## src/rtl/mem_stage_ctrl_pkg.sv

```systemverilog
// Shared definitions for the ARM pipeline memory stage: register/address widths,
// the data-memory base address and the MEM/WB bundle layout.
package mem_stage_ctrl_pkg;

    localparam int unsigned ADDRESS_LEN     = 32;
    localparam int unsigned REGISTER_LEN    = 32;
    localparam int unsigned REG_ADDRESS_LEN = 4;
    localparam logic [ADDRESS_LEN-1:0] DATA_MEM_BASE = 32'd1024;

    typedef struct packed {
        logic                       wb_en;
        logic                       mem_r_en;
        logic [REG_ADDRESS_LEN-1:0] dest;
        logic [REGISTER_LEN-1:0]    alu_res;
    } wb_bundle_t;

    // Byte address to data-memory word index; underflow wraps.
    function automatic logic [ADDRESS_LEN-1:0] word_addr(
        input logic [ADDRESS_LEN-1:0] byte_addr,
        input logic [ADDRESS_LEN-1:0] base
    );
        return (byte_addr - base) >> 2;
    endfunction

endpackage

```

## src/rtl/mem_stage_ctrl_wb_reg.sv

```systemverilog
// MEM/WB pipeline register: loads the bundle every cycle, or a bubble
// (write-back and load flags cleared) while the stage is frozen.
module mem_wb_reg
    import mem_stage_ctrl_pkg::*;
#(
    parameter int unsigned DATA_W = REGISTER_LEN
) (
    input  logic              clk,
    input  logic              rst,
    input  logic              freeze_i,
    input  wb_bundle_t        bundle_i,
    input  logic              data_load_i,
    input  logic [DATA_W-1:0] data_i,
    output wb_bundle_t        bundle_o,
    output logic [DATA_W-1:0] data_o
);

    wb_bundle_t        bundle_q;
    logic [DATA_W-1:0] data_q;

    always_ff @(posedge clk or posedge rst) begin
        if (rst) begin
            bundle_q <= '0;
            data_q   <= '0;
        end else begin
            if (freeze_i) begin
                // Bubble: only the flags matter, the payload keeps its old value.
                bundle_q.wb_en    <= 1'b0;
                bundle_q.mem_r_en <= 1'b0;
            end else begin
                bundle_q <= bundle_i;
            end
            if (data_load_i) begin
                data_q <= data_i;
            end
        end
    end

    assign bundle_o = bundle_q;
    assign data_o   = data_q;

endmodule

```

## src/rtl/mem_stage_ctrl.sv

```systemverilog
// Memory stage: runs loads/stores over a req/ack handshake, freezes upstream while
// an access is outstanding. Optional access timeout under MEM_TIMEOUT_EN.
module mem_stage_ctrl
    import mem_stage_ctrl_pkg::*;
#(
    parameter int unsigned DATA_W         = REGISTER_LEN,
    parameter int unsigned MEM_ADDR_W     = 16,
    parameter logic [31:0] BASE_ADDR      = DATA_MEM_BASE,
    parameter int unsigned TIMEOUT_CYCLES = 64
) (
    input  logic                       clk,
    input  logic                       rst,
    input  logic                       wb_en_in,
    input  logic                       mem_r_en_in,
    input  logic                       mem_w_en_in,
    input  logic [DATA_W-1:0]          alu_res_in,
    input  logic [DATA_W-1:0]          val_Rm_in,
    input  logic [REG_ADDRESS_LEN-1:0] dest_in,
    output logic                       mem_req,
    output logic                       mem_we,
    output logic [MEM_ADDR_W-1:0]      mem_addr,
    output logic [DATA_W-1:0]          mem_wdata,
    input  logic [DATA_W-1:0]          mem_rdata,
    input  logic                       mem_ack,
    output logic                       freeze,
    output logic                       wb_en_out,
    output logic                       mem_r_en_out,
    output logic [REG_ADDRESS_LEN-1:0] dest_out,
    output logic [DATA_W-1:0]          alu_res_out,
    output logic [DATA_W-1:0]          mem_data_out,
    output logic                       mem_err
);

    typedef enum logic {
        ST_IDLE   = 1'b0,
        ST_ACCESS = 1'b1
    } mem_state_e;

    mem_state_e        state_q;
    logic              mem_op_c;
    logic              access_c;
    logic              ack_c;
    logic              timeout_c;
    logic              done_c;
    logic              data_load_c;
    logic [DATA_W-1:0] data_c;
    wb_bundle_t        bundle_c;
    wb_bundle_t        bundle_out;

    assign mem_op_c = mem_r_en_in | mem_w_en_in;
    assign access_c = (state_q == ST_ACCESS);
    assign ack_c    = access_c & mem_ack;
    assign done_c   = ack_c | timeout_c;

`ifdef MEM_TIMEOUT_EN
    localparam int unsigned CNT_W = $clog2(TIMEOUT_CYCLES + 1);

    logic [CNT_W-1:0] to_cnt_q;
    logic             mem_err_q;

    assign timeout_c = access_c & ~mem_ack & (to_cnt_q == CNT_W'(TIMEOUT_CYCLES - 1));

    // Counts unacknowledged ACCESS cycles; zero whenever no access is pending.
    always_ff @(posedge clk or posedge rst) begin
        if (rst) begin
            to_cnt_q  <= '0;
            mem_err_q <= 1'b0;
        end else begin
            mem_err_q <= timeout_c;
            if (access_c && !done_c) begin
                to_cnt_q <= to_cnt_q + CNT_W'(1);
            end else begin
                to_cnt_q <= '0;
            end
        end
    end

    assign mem_err = mem_err_q;
`else
    logic [31:0] unused_timeout_cfg;

    // The limit only matters when the timeout counter is built.
    assign unused_timeout_cfg = 32'(TIMEOUT_CYCLES);
    assign timeout_c          = 1'b0;
    assign mem_err            = 1'b0;
`endif

    always_ff @(posedge clk or posedge rst) begin
        if (rst) begin
            state_q <= ST_IDLE;
        end else begin
            case (state_q)
                ST_IDLE:   if (mem_op_c) state_q <= ST_ACCESS;
                ST_ACCESS: if (done_c)   state_q <= ST_IDLE;
                default:                 state_q <= ST_IDLE;
            endcase
        end
    end

    // Request comes straight from the state register so reset kills it at once.
    assign mem_req   = access_c;
    assign mem_we    = access_c & mem_w_en_in;
    assign mem_addr  = MEM_ADDR_W'(word_addr(ADDRESS_LEN'(alu_res_in), ADDRESS_LEN'(BASE_ADDR)));
    assign mem_wdata = val_Rm_in;
    assign freeze    = mem_op_c & ~done_c;

    // A simultaneous read and write is a store, so it never captures read data.
    assign data_load_c = (ack_c & mem_r_en_in & ~mem_w_en_in) | timeout_c;
    assign data_c      = timeout_c ? '0 : mem_rdata;

    assign bundle_c.wb_en    = wb_en_in;
    assign bundle_c.mem_r_en = mem_r_en_in;
    assign bundle_c.dest     = dest_in;
    assign bundle_c.alu_res  = REGISTER_LEN'(alu_res_in);

    mem_wb_reg #(
        .DATA_W (DATA_W)
    ) u_mem_wb_reg (
        .clk         (clk),
        .rst         (rst),
        .freeze_i    (freeze),
        .bundle_i    (bundle_c),
        .data_load_i (data_load_c),
        .data_i      (data_c),
        .bundle_o    (bundle_out),
        .data_o      (mem_data_out)
    );

    assign wb_en_out    = bundle_out.wb_en;
    assign mem_r_en_out = bundle_out.mem_r_en;
    assign dest_out     = bundle_out.dest;
    assign alu_res_out  = DATA_W'(bundle_out.alu_res);

endmodule
```

## config.mk

```make
export PLATFORM = ihp-sg13g2
export DESIGN_NAME = mem_stage_ctrl
export DESIGN_NICKNAME = d
export VERILOG_FILES = /design/src/rtl/mem_stage_ctrl_pkg.sv /design/src/rtl/mem_stage_ctrl_wb_reg.sv /design/src/rtl/mem_stage_ctrl.sv
export SDC_FILE = /design/constraint.sdc
export NUM_CORES = 1
export LEC_CHECK = 0
export BUFFER_PORTS_ARGS = -buffer_cell sg13g2_buf_1
export CORE_ASPECT_RATIO = 2
export CORE_UTILIZATION = 43
export CTS_CLUSTER_DIAMETER = 60
export DETAILED_ROUTE_END_ITERATION = 12
export MAX_ROUTING_LAYER = Metal4
export PLACE_DENSITY = 0.87
export SYNTH_ARGS = -nofsm -noshare
export SYNTH_HDL_FRONTEND = slang
export SYNTH_SLANG_ARGS = --single-unit
```

## constraint.sdc

```tcl
create_clock -name clk -period 2.2 [get_ports clk]
set_clock_uncertainty 0.05 [all_clocks]
set_input_delay 0.22 -clock clk [delete_from_list [all_inputs] [get_ports clk]]
set_output_delay 0.22 -clock clk [all_outputs]
set_load 0.01 [all_outputs]
```

* Word level (Yosys, flattened, before mapping)
Index checks and enable logic that the tools add are counted.
Operators by class: $add $sub $neg 1, multipliers 0, div/mod/pow operators 0, $lt $le $gt $ge 0, equal/unequal tests 0, shifts and indexed selects 0, mux-type cells 4, bitwise logic cells 9, reductions and logical operators 0
Operator list (number):
- $sub A18 B11 Y18 const B | 1
- $and A1 B1 Y1 | 5
- $not A1 Y1 | 3
- $mux W1 | 2
- $mux W2 | 1
- $pmux W1 S2 | 1
- $or A1 B1 Y1 | 1
Storage, ports and cells: bits in registers 71, bits in latches 0, memory bits (writable) 0, bits in read-only memories 0, bits of input ports 106, output and inout bits 122, logic and storage cells 20, memories 0

* Longest topological paths before layout
Gate-level depths: netlist (run 1).
word-level depth 4, mapped depth 5, mapped depth without buffers 3

* By module
A second synthesis (run 1) with hierarchy kept.
Second synthesis, totals: cell total of the unflattened synthesis 215, area, all modules 5642.7 um^2
Modules (own cells, without submodules):
- mem_wb_reg | times used 1, cells each 149, area an instance 5042.2 um^2, seq. area each 3429.2 um^2
- mem_stage_ctrl | times used 1, cells each 66, area an instance 600.5 um^2, seq. area each 49.0 um^2

* Least setup slack after synthesis (run 1)
OpenSTA, ideal clock, no wires.
path kind input to output, start point input alu_res_in[13], end point output mem_addr[15], data arrival time 0.671 ns, data required time 1.930 ns, path slack 1.259 ns, cell stages on the path 3, path buffers 0, cells stage by stage nor4_2 > nand3b_1 > xnor2_1
Between the ends: longest elaborated chain between the ends 1
Ends and longest elaborated chain:
- start, declared | RTL line mem_stage_ctrl.sv:16 | input logic [DATA_W-1:0] alu_res_in,
- $sub A18 B11 Y18 | RTL line mem_stage_ctrl_pkg.sv:22 | return (byte_addr - base) >> 2;
- end, declared | RTL line mem_stage_ctrl.sv:21 | output logic [MEM_ADDR_W-1:0] mem_addr,
No other way between the ends.

* Worst setup path after layout (run 1)
start point register state_q (netlist: mem_req), end point output freeze
Between the ends: longest elaborated chain between the ends 3
Ends and longest elaborated chain:
- start, declared | RTL line mem_stage_ctrl.sv:39 | mem_state_e state_q;
- start signal, assigned | RTL line mem_stage_ctrl.sv:90 | state_q <= ST_IDLE;
- start signal, assigned | RTL line mem_stage_ctrl.sv:93 | ST_IDLE: if (mem_op_c) state_q <= ST_ACCESS;
- start signal, assigned | RTL line mem_stage_ctrl.sv:94 | ST_ACCESS: if (done_c) state_q <= ST_IDLE;
- $and A1 B1 Y1 | RTL line mem_stage_ctrl.sv:52 | assign ack_c = access_c & mem_ack;
- $not A1 Y1 | RTL line mem_stage_ctrl.sv:105 | assign freeze = mem_op_c & ~done_c;
- $and A1 B1 Y1 | RTL line mem_stage_ctrl.sv:105
- end, declared | RTL line mem_stage_ctrl.sv:25 | output logic freeze,
No other way between the ends.

==> flow_summary.ini, run 1 <==
[clock_tree]
cts_buffer_depth = 2
clk_pin_slew_ns = 0.03
ctsHoldBuffers = 0
cts_tree = done
clock-sinks = 71
clock_latency_ns = 0.29
cts_root_buf = buf_8
h-tree-depth = 4
postCtsSetupBuffers = 0
cts_buffers = 17
ctsResizeCount = 0

[pwr]
power_frac_seq = 0.514
p_switching_mw = 0.743
p_leak_nw = 377
total_power_mw = 4.13
ir_worst_vdd_mv = 5.81
p_clk_frac = 0.370
switching_share = 0.180
p_int_mw = 3.39
p_per_area_nw_per_um2 = 580
comb_power_share = 0.116

[critical_path]
crit_path_max_fanout = 8
cp_slowest_cell = a22oi_1
slowest_delay_ns = 0.39
worstPathArrival_ns = 1.29
critPathCaptureType = output port
setup.worst_path.start_class = flip-flop
critPathKind = flip-flop to output port
crit_chain = a22oi_1, buf_4, buf_1
cp.required_ns = 1.93

[sta]
worst_pin_slew_ns = 0.461
finalCritPeriodShare = 0.709
max_freq_mhz = 641
drv_slew = 0
drv_fanout = 1
fin_crit_ns = 1.56
rsz0062_at_grt = no
fin_setup_tns_ns = 0
hold_viol = 0
finalSetupViolCount = 0
slew_headroom = 0.816

[cells_and_area]
fin_util = 0.580
antenna_cells = 0
fin_nets = 472
multi_input_area_um2 = 1480
drive_gt1_frac = 0.0590
fill_cells = 619
area.sequential_um2 = 3480
final_area_um2 = 7130
areaGrowthSynthToFinish_pct = 30.7

[logic_synthesis]
synth-seq-cells = 71
synth_fp_nets = 320
ys_seq_area_frac = 0.638
synthCells = 214
netlist_area_um2 = 5450
avgSynthCellArea_um2 = 25.5
ys_warn_count = 1
synthDistinctLibCells = 23

[run_status]
status = finished, violations left
violations = fanout limit

[floorplan]
taps = 0
die_w_um = 115
ioPinCount = 228
die-area_um2 = 22300
fp.dieH_um = 194
start_util = 0.444
row_count = 41
core_um2 = 12300

[detailed_routing]
ant_nets = 0
drc = 0
vias = 2024
avgViaCountPerCell = 5.43
first_iter_violations = 88
drt-pass1-iter-count = 4
wirelength_mm = 12.0
wl_per_cell_um = 32.1

[grt]
grt-ovfl-total = 0
grt_antenna_before_repair = 0
grt_max_degree = 17
grt_use_total = 0.103
grt_pass1_wl_mm = 17.1
grt_pass1_vias = 2207

[hold_path]
hold_class = primary input to flip-flop

[placed_design]
place_congestion = 0.716
io_buffers = 162
dp_hpwl_mm = 10.1
placedInstanceArea_um2 = 6330

[flow_run]
cap_violations = 0
## power by group through the flow
stage / clock network (mW) / registers, mW / logic [mW]
after floorplan: 0 / 2.18 / 0.229
after global placement: 0 / 2.13 / 0.474
after detailed placement: 0 / 2.14 / 0.486
after CTS: 1.56 / 2.13 / 0.489
after global routing: 1.61 / 2.15 / 0.517
final: 1.53 / 2.12 / 0.477
## placed cells by master, fill, tap and decap left out, drive strengths merged, types with 2 or more instances in the layout
cell / instances
buf: 199
dfrbpq: 71
mux2: 68
inv: 13
xnor2: 4
nand2b: 2
xor2: 2
nor3: 2
## worst paths after layout
path	start	end	slack [ns]	depth (start not counted)
max in group asynchronous	rst	u_mem_wb_reg.bundle_o[25]	1.43	4
min reg2reg	u_mem_wb_reg.bundle_o[22]	u_mem_wb_reg.bundle_o[22]	0.26	1
min	wb_en_in	u_mem_wb_reg.bundle_o[37]	0.04	2
max	mem_req	freeze	0.64	3
max reg2reg	mem_req	u_mem_wb_reg.data_o[19]	0.86	4
min in group asynchronous	rst	u_mem_wb_reg.data_o[30]	0.18	2
## cell type report
type	count	share of cell area
Tie cell	1	0.00102
Inverter	4	0.00306
Clock inverter	9	0.00688
Sequential cell	71	0.488
Multi-Input combinational cell	89	0.208
Clock buffer	17	0.105
Timing Repair Buffer	182	0.188
## metal layers
| metal | vias up | wire (um) | track usage |
|---|---|---|---|
| Metal5 | - | 0 | - |
| Metal4 | 0 | 194 | 0.00210 |
| Metal3 | 45 | 4110 | 0.0903 |
| Metal2 | 918 | 7680 | 0.220 |
| Metal1 | 1061 | - | - |
## critical path: cells and delay by family, from the launching register on
kind	cells	cell delay [ns]
flip-flops	1	0.23
AO/OA/AOI/OAI	1	0.39
buffers and inverters	2	0.38
## metrics by stage
stage	hold slack [ns]	cells	setup slack (ns)
floorplan	0.248	214	0.484
global placement	0.257	347	0.784
detailed placement	0.258	347	0.766
CTS	0.0245	373	0.565
global route	0.0285	373	0.469
finish	0.0378	373	0.640
## sequential cells by signal, indices dropped and copies added, names as in the netlist
name / count
u_mem_wb_reg.bundle_o: 38
mem_req: 1
u_mem_wb_reg.data_o: 32
## synth_stat cells
| master | number | area share |
|---|---|---|
| a21oi_1 | 1 | 0.0017 |
| a22oi_1 | 1 | 0.0020 |
| and2_1 | 1 | 0.0017 |
| and3_1 | 1 | 0.0023 |
| and4_1 | 1 | 0.0027 |
| buf_1 | 41 | 0.055 |
| buf_2 | 1 | 0.0017 |
| buf_4 | 1 | 0.0027 |
| buf_8 | 6 | 0.026 |
| dfrbpq_1 | 71 | 0.64 |
| inv_1 | 4 | 0.0040 |
| mux2_1 | 68 | 0.23 |
| nand2_1 | 1 | 0.0013 |
| nand2b_1 | 2 | 0.0033 |
| nand3b_1 | 1 | 0.0023 |
| nor2_1 | 1 | 0.0013 |
| nor2b_1 | 1 | 0.0017 |
| nor3_1 | 2 | 0.0033 |
| nor4_2 | 1 | 0.0040 |
| o21ai_1 | 1 | 0.0017 |
| tielo | 1 | 0.0013 |
| xnor2_1 | 4 | 0.011 |
| xor2_1 | 2 | 0.0053 |
## cells by family (layout without fill, tap and decap cells)
kind of cell              count (synthesis)  count (layout)  share of synthesized area
AOI/OAI and AO/OA                         3               3                    0.00532
xor gates and xnor gates                  6               6                     0.0160
muxes                                    68              68                      0.226
buffers and inverters                    53             212                     0.0889
DFF                                      71              71                      0.638
other                                     1               1                    0.00133
and+or+nand+nor                          12              12                     0.0240
No activity file was read; power rests on OpenSTA's default activity.
==> inputs of run 2 (changes only) <==
Settings changed: CORE_UTILIZATION 43 to 39, PLACE_DENSITY 0.87 to 0.83.
Clock period 2.2 ns to 1.28 ns, I/O delays scaled along.
==> run 2 against run 1 <==
The run still ends with fanout limit unresolved. Flip-flop and latch count did not move. Clock-buffer cell count did not move. Cell count rose by 20%. Core utilization rose by 3.4 points. Wire length rose by 15%. Largest power group unchanged. Highest routed layer unchanged.
==> flow_summary.ini, run 2 (synthesis results as in run 1) <==
[pwr]
ir_worst_vdd_mv = 11.5
p_leak_nw = 411
total_power_mw = 7.27
p_per_area_nw_per_um2 = 876

[clock_tree]
clock-sinks = 71
cts_buffers = 17
clk_pin_slew_ns = 0.03
clock_latency_ns = 0.29
cts_root_buf = buf_8
h-tree-depth = 4
cts_buffer_depth = 2
cts_tree = done

[grt]
grt-ovfl-total = 0
grt_use_total = 0.112
grt.metal4_usage = 0.00153
use_metal2 = 0.233
gr-max-usage-layer = Metal2
grt_antenna_before_repair = 0
grt_max_degree = 17
grt_pass1_vias = 2511
grt_pass1_wl_mm = 20.3
use_metal3 = 0.104

[run_status]
status = finished, violations left
violations = fanout limit

[cells_and_area]
antenna_cells = 0
final_common_cell = buf_1
largest_register_ffs = 38
fin_util = 0.615
fin_cells = 446
final_cell_mix = 179 x buf_1, 71 x dfrbpq_1, 68 x mux2_1
drive_gt1_frac = 0.0650
areaGrowthSynthToFinish_pct = 52.2
fin_nets = 545
final_area_um2 = 8300

[critical_path]
path_delay_family = buffers and inverters
crit_path_max_fanout = 8
worstPathArrival_ns = 1.06
critPathBufInv = 3
setup.worst_path.start_class = flip-flop
critPathKind = flip-flop to output port
cp.required_ns = 1.10
critPathCaptureType = output port
cp_slowest_cell = dfrbpq_1
slowest_delay_ns = 0.23
crit_chain = a22oi_1, buf_8, buf_4, buf_1

[sta]
finalSetupViolCount = 0
worst_pin_slew_ns = 0.238
fin_crit_ns = 1.24
slew_headroom = 0.905
drv_slew = 0
rsz0062_at_grt = no
drv_fanout = 1
finalCritPeriodShare = 0.965
fin_setup_tns_ns = 0
hold_viol = 0
max_freq_mhz = 810

[detailed_routing]
wl_metal4_um = 209
vias = 2343
first_iter_violations = 101
drc = 0
wl_per_cell_um = 30.9
drt-pass1-iter-count = 4
drt-metal2-wl_mm = 8.28
wirelength_mm = 13.8
metal3_length_mm = 5.32
avgViaCountPerCell = 5.25
ant_nets = 0

[placed_design]
placedInstanceArea_um2 = 6390
place_congestion = 0.734
io_buffers = 162
dp.cells = 353
dp_hpwl_mm = 9.68

[hold_path]
hold_class = primary input to flip-flop

[floorplan]
fp.dieH_um = 202
die-area_um2 = 24000
row_count = 43
ioPinCount = 228
start_util = 0.404
die_w_um = 119
taps = 0
core_um2 = 13500

[flow_run]
cap_violations = 0
[run 2: layout make-up]
| class | count | area (um2) |
|---|---|---|
| clock buffers | 17 | 749 |
| flip-flops and latches | 71 | 3480 |
| tie cells | 1 | 7.26 |
| clock inverters | 9 | 49.0 |
| inverters | 4 | 23.6 |
| fillers | 617 | 5200 |
| multi-input cells | 89 | 1480 |
| repair buffers | 255 | 2510 |
[run 2: metrics by stage]
stage               hold slack, ns  worst slack (ns)
floorplan                    0.156             0.278
detailed placement           0.206             0.156
CTS                        0.00178            0.0353
global route               0.00445           0.00660
finish                      0.0195            0.0448
global placement             0.206             0.193
[run 2: power breakdown]
group	total (mW)	switching [mW]	internal [mW]
Combinational	0.972	0.425	0.547
Clock	2.64	0.747	1.89
Sequential	3.66	0.152	3.51
Total	7.27	1.32	5.95
[run 2: layer usage]
metal / vias to the layer above / share of wire
Metal1: 1209 / -
Metal2: 1078 / 0.60
Metal3: 56 / 0.39
Metal4: 0 / 0.015
Metal5: - / 0
[run 2: worst paths after layout]
check                                          startpoint                   endpoint  slack (ns)  cells past startpoint
worst max-delay path                              mem_req                     freeze        0.04                      4
max in group asynchronous                             rst     u_mem_wb_reg.data_o[4]        0.75                      4
worst min register to register  u_mem_wb_reg.bundle_o[24]  u_mem_wb_reg.bundle_o[24]        0.26                      1
worst min-delay path                       alu_res_in[16]  u_mem_wb_reg.bundle_o[16]        0.02                      2
min in group asynchronous                             rst    u_mem_wb_reg.data_o[20]        0.07                      2
worst max register to register                    mem_req   u_mem_wb_reg.bundle_o[0]        0.09                      5
[run 2: timing repair]
action | 4_1_cts | 5_1_grt
endpoints found under the hold margin | 64 | 1
gates resized for setup | 1 | 2
hold buffers | 65 | 1
setup buffers | 1 | 0
pin swaps | 1 | 0
endpoints found under the setup margin | 1 | 1
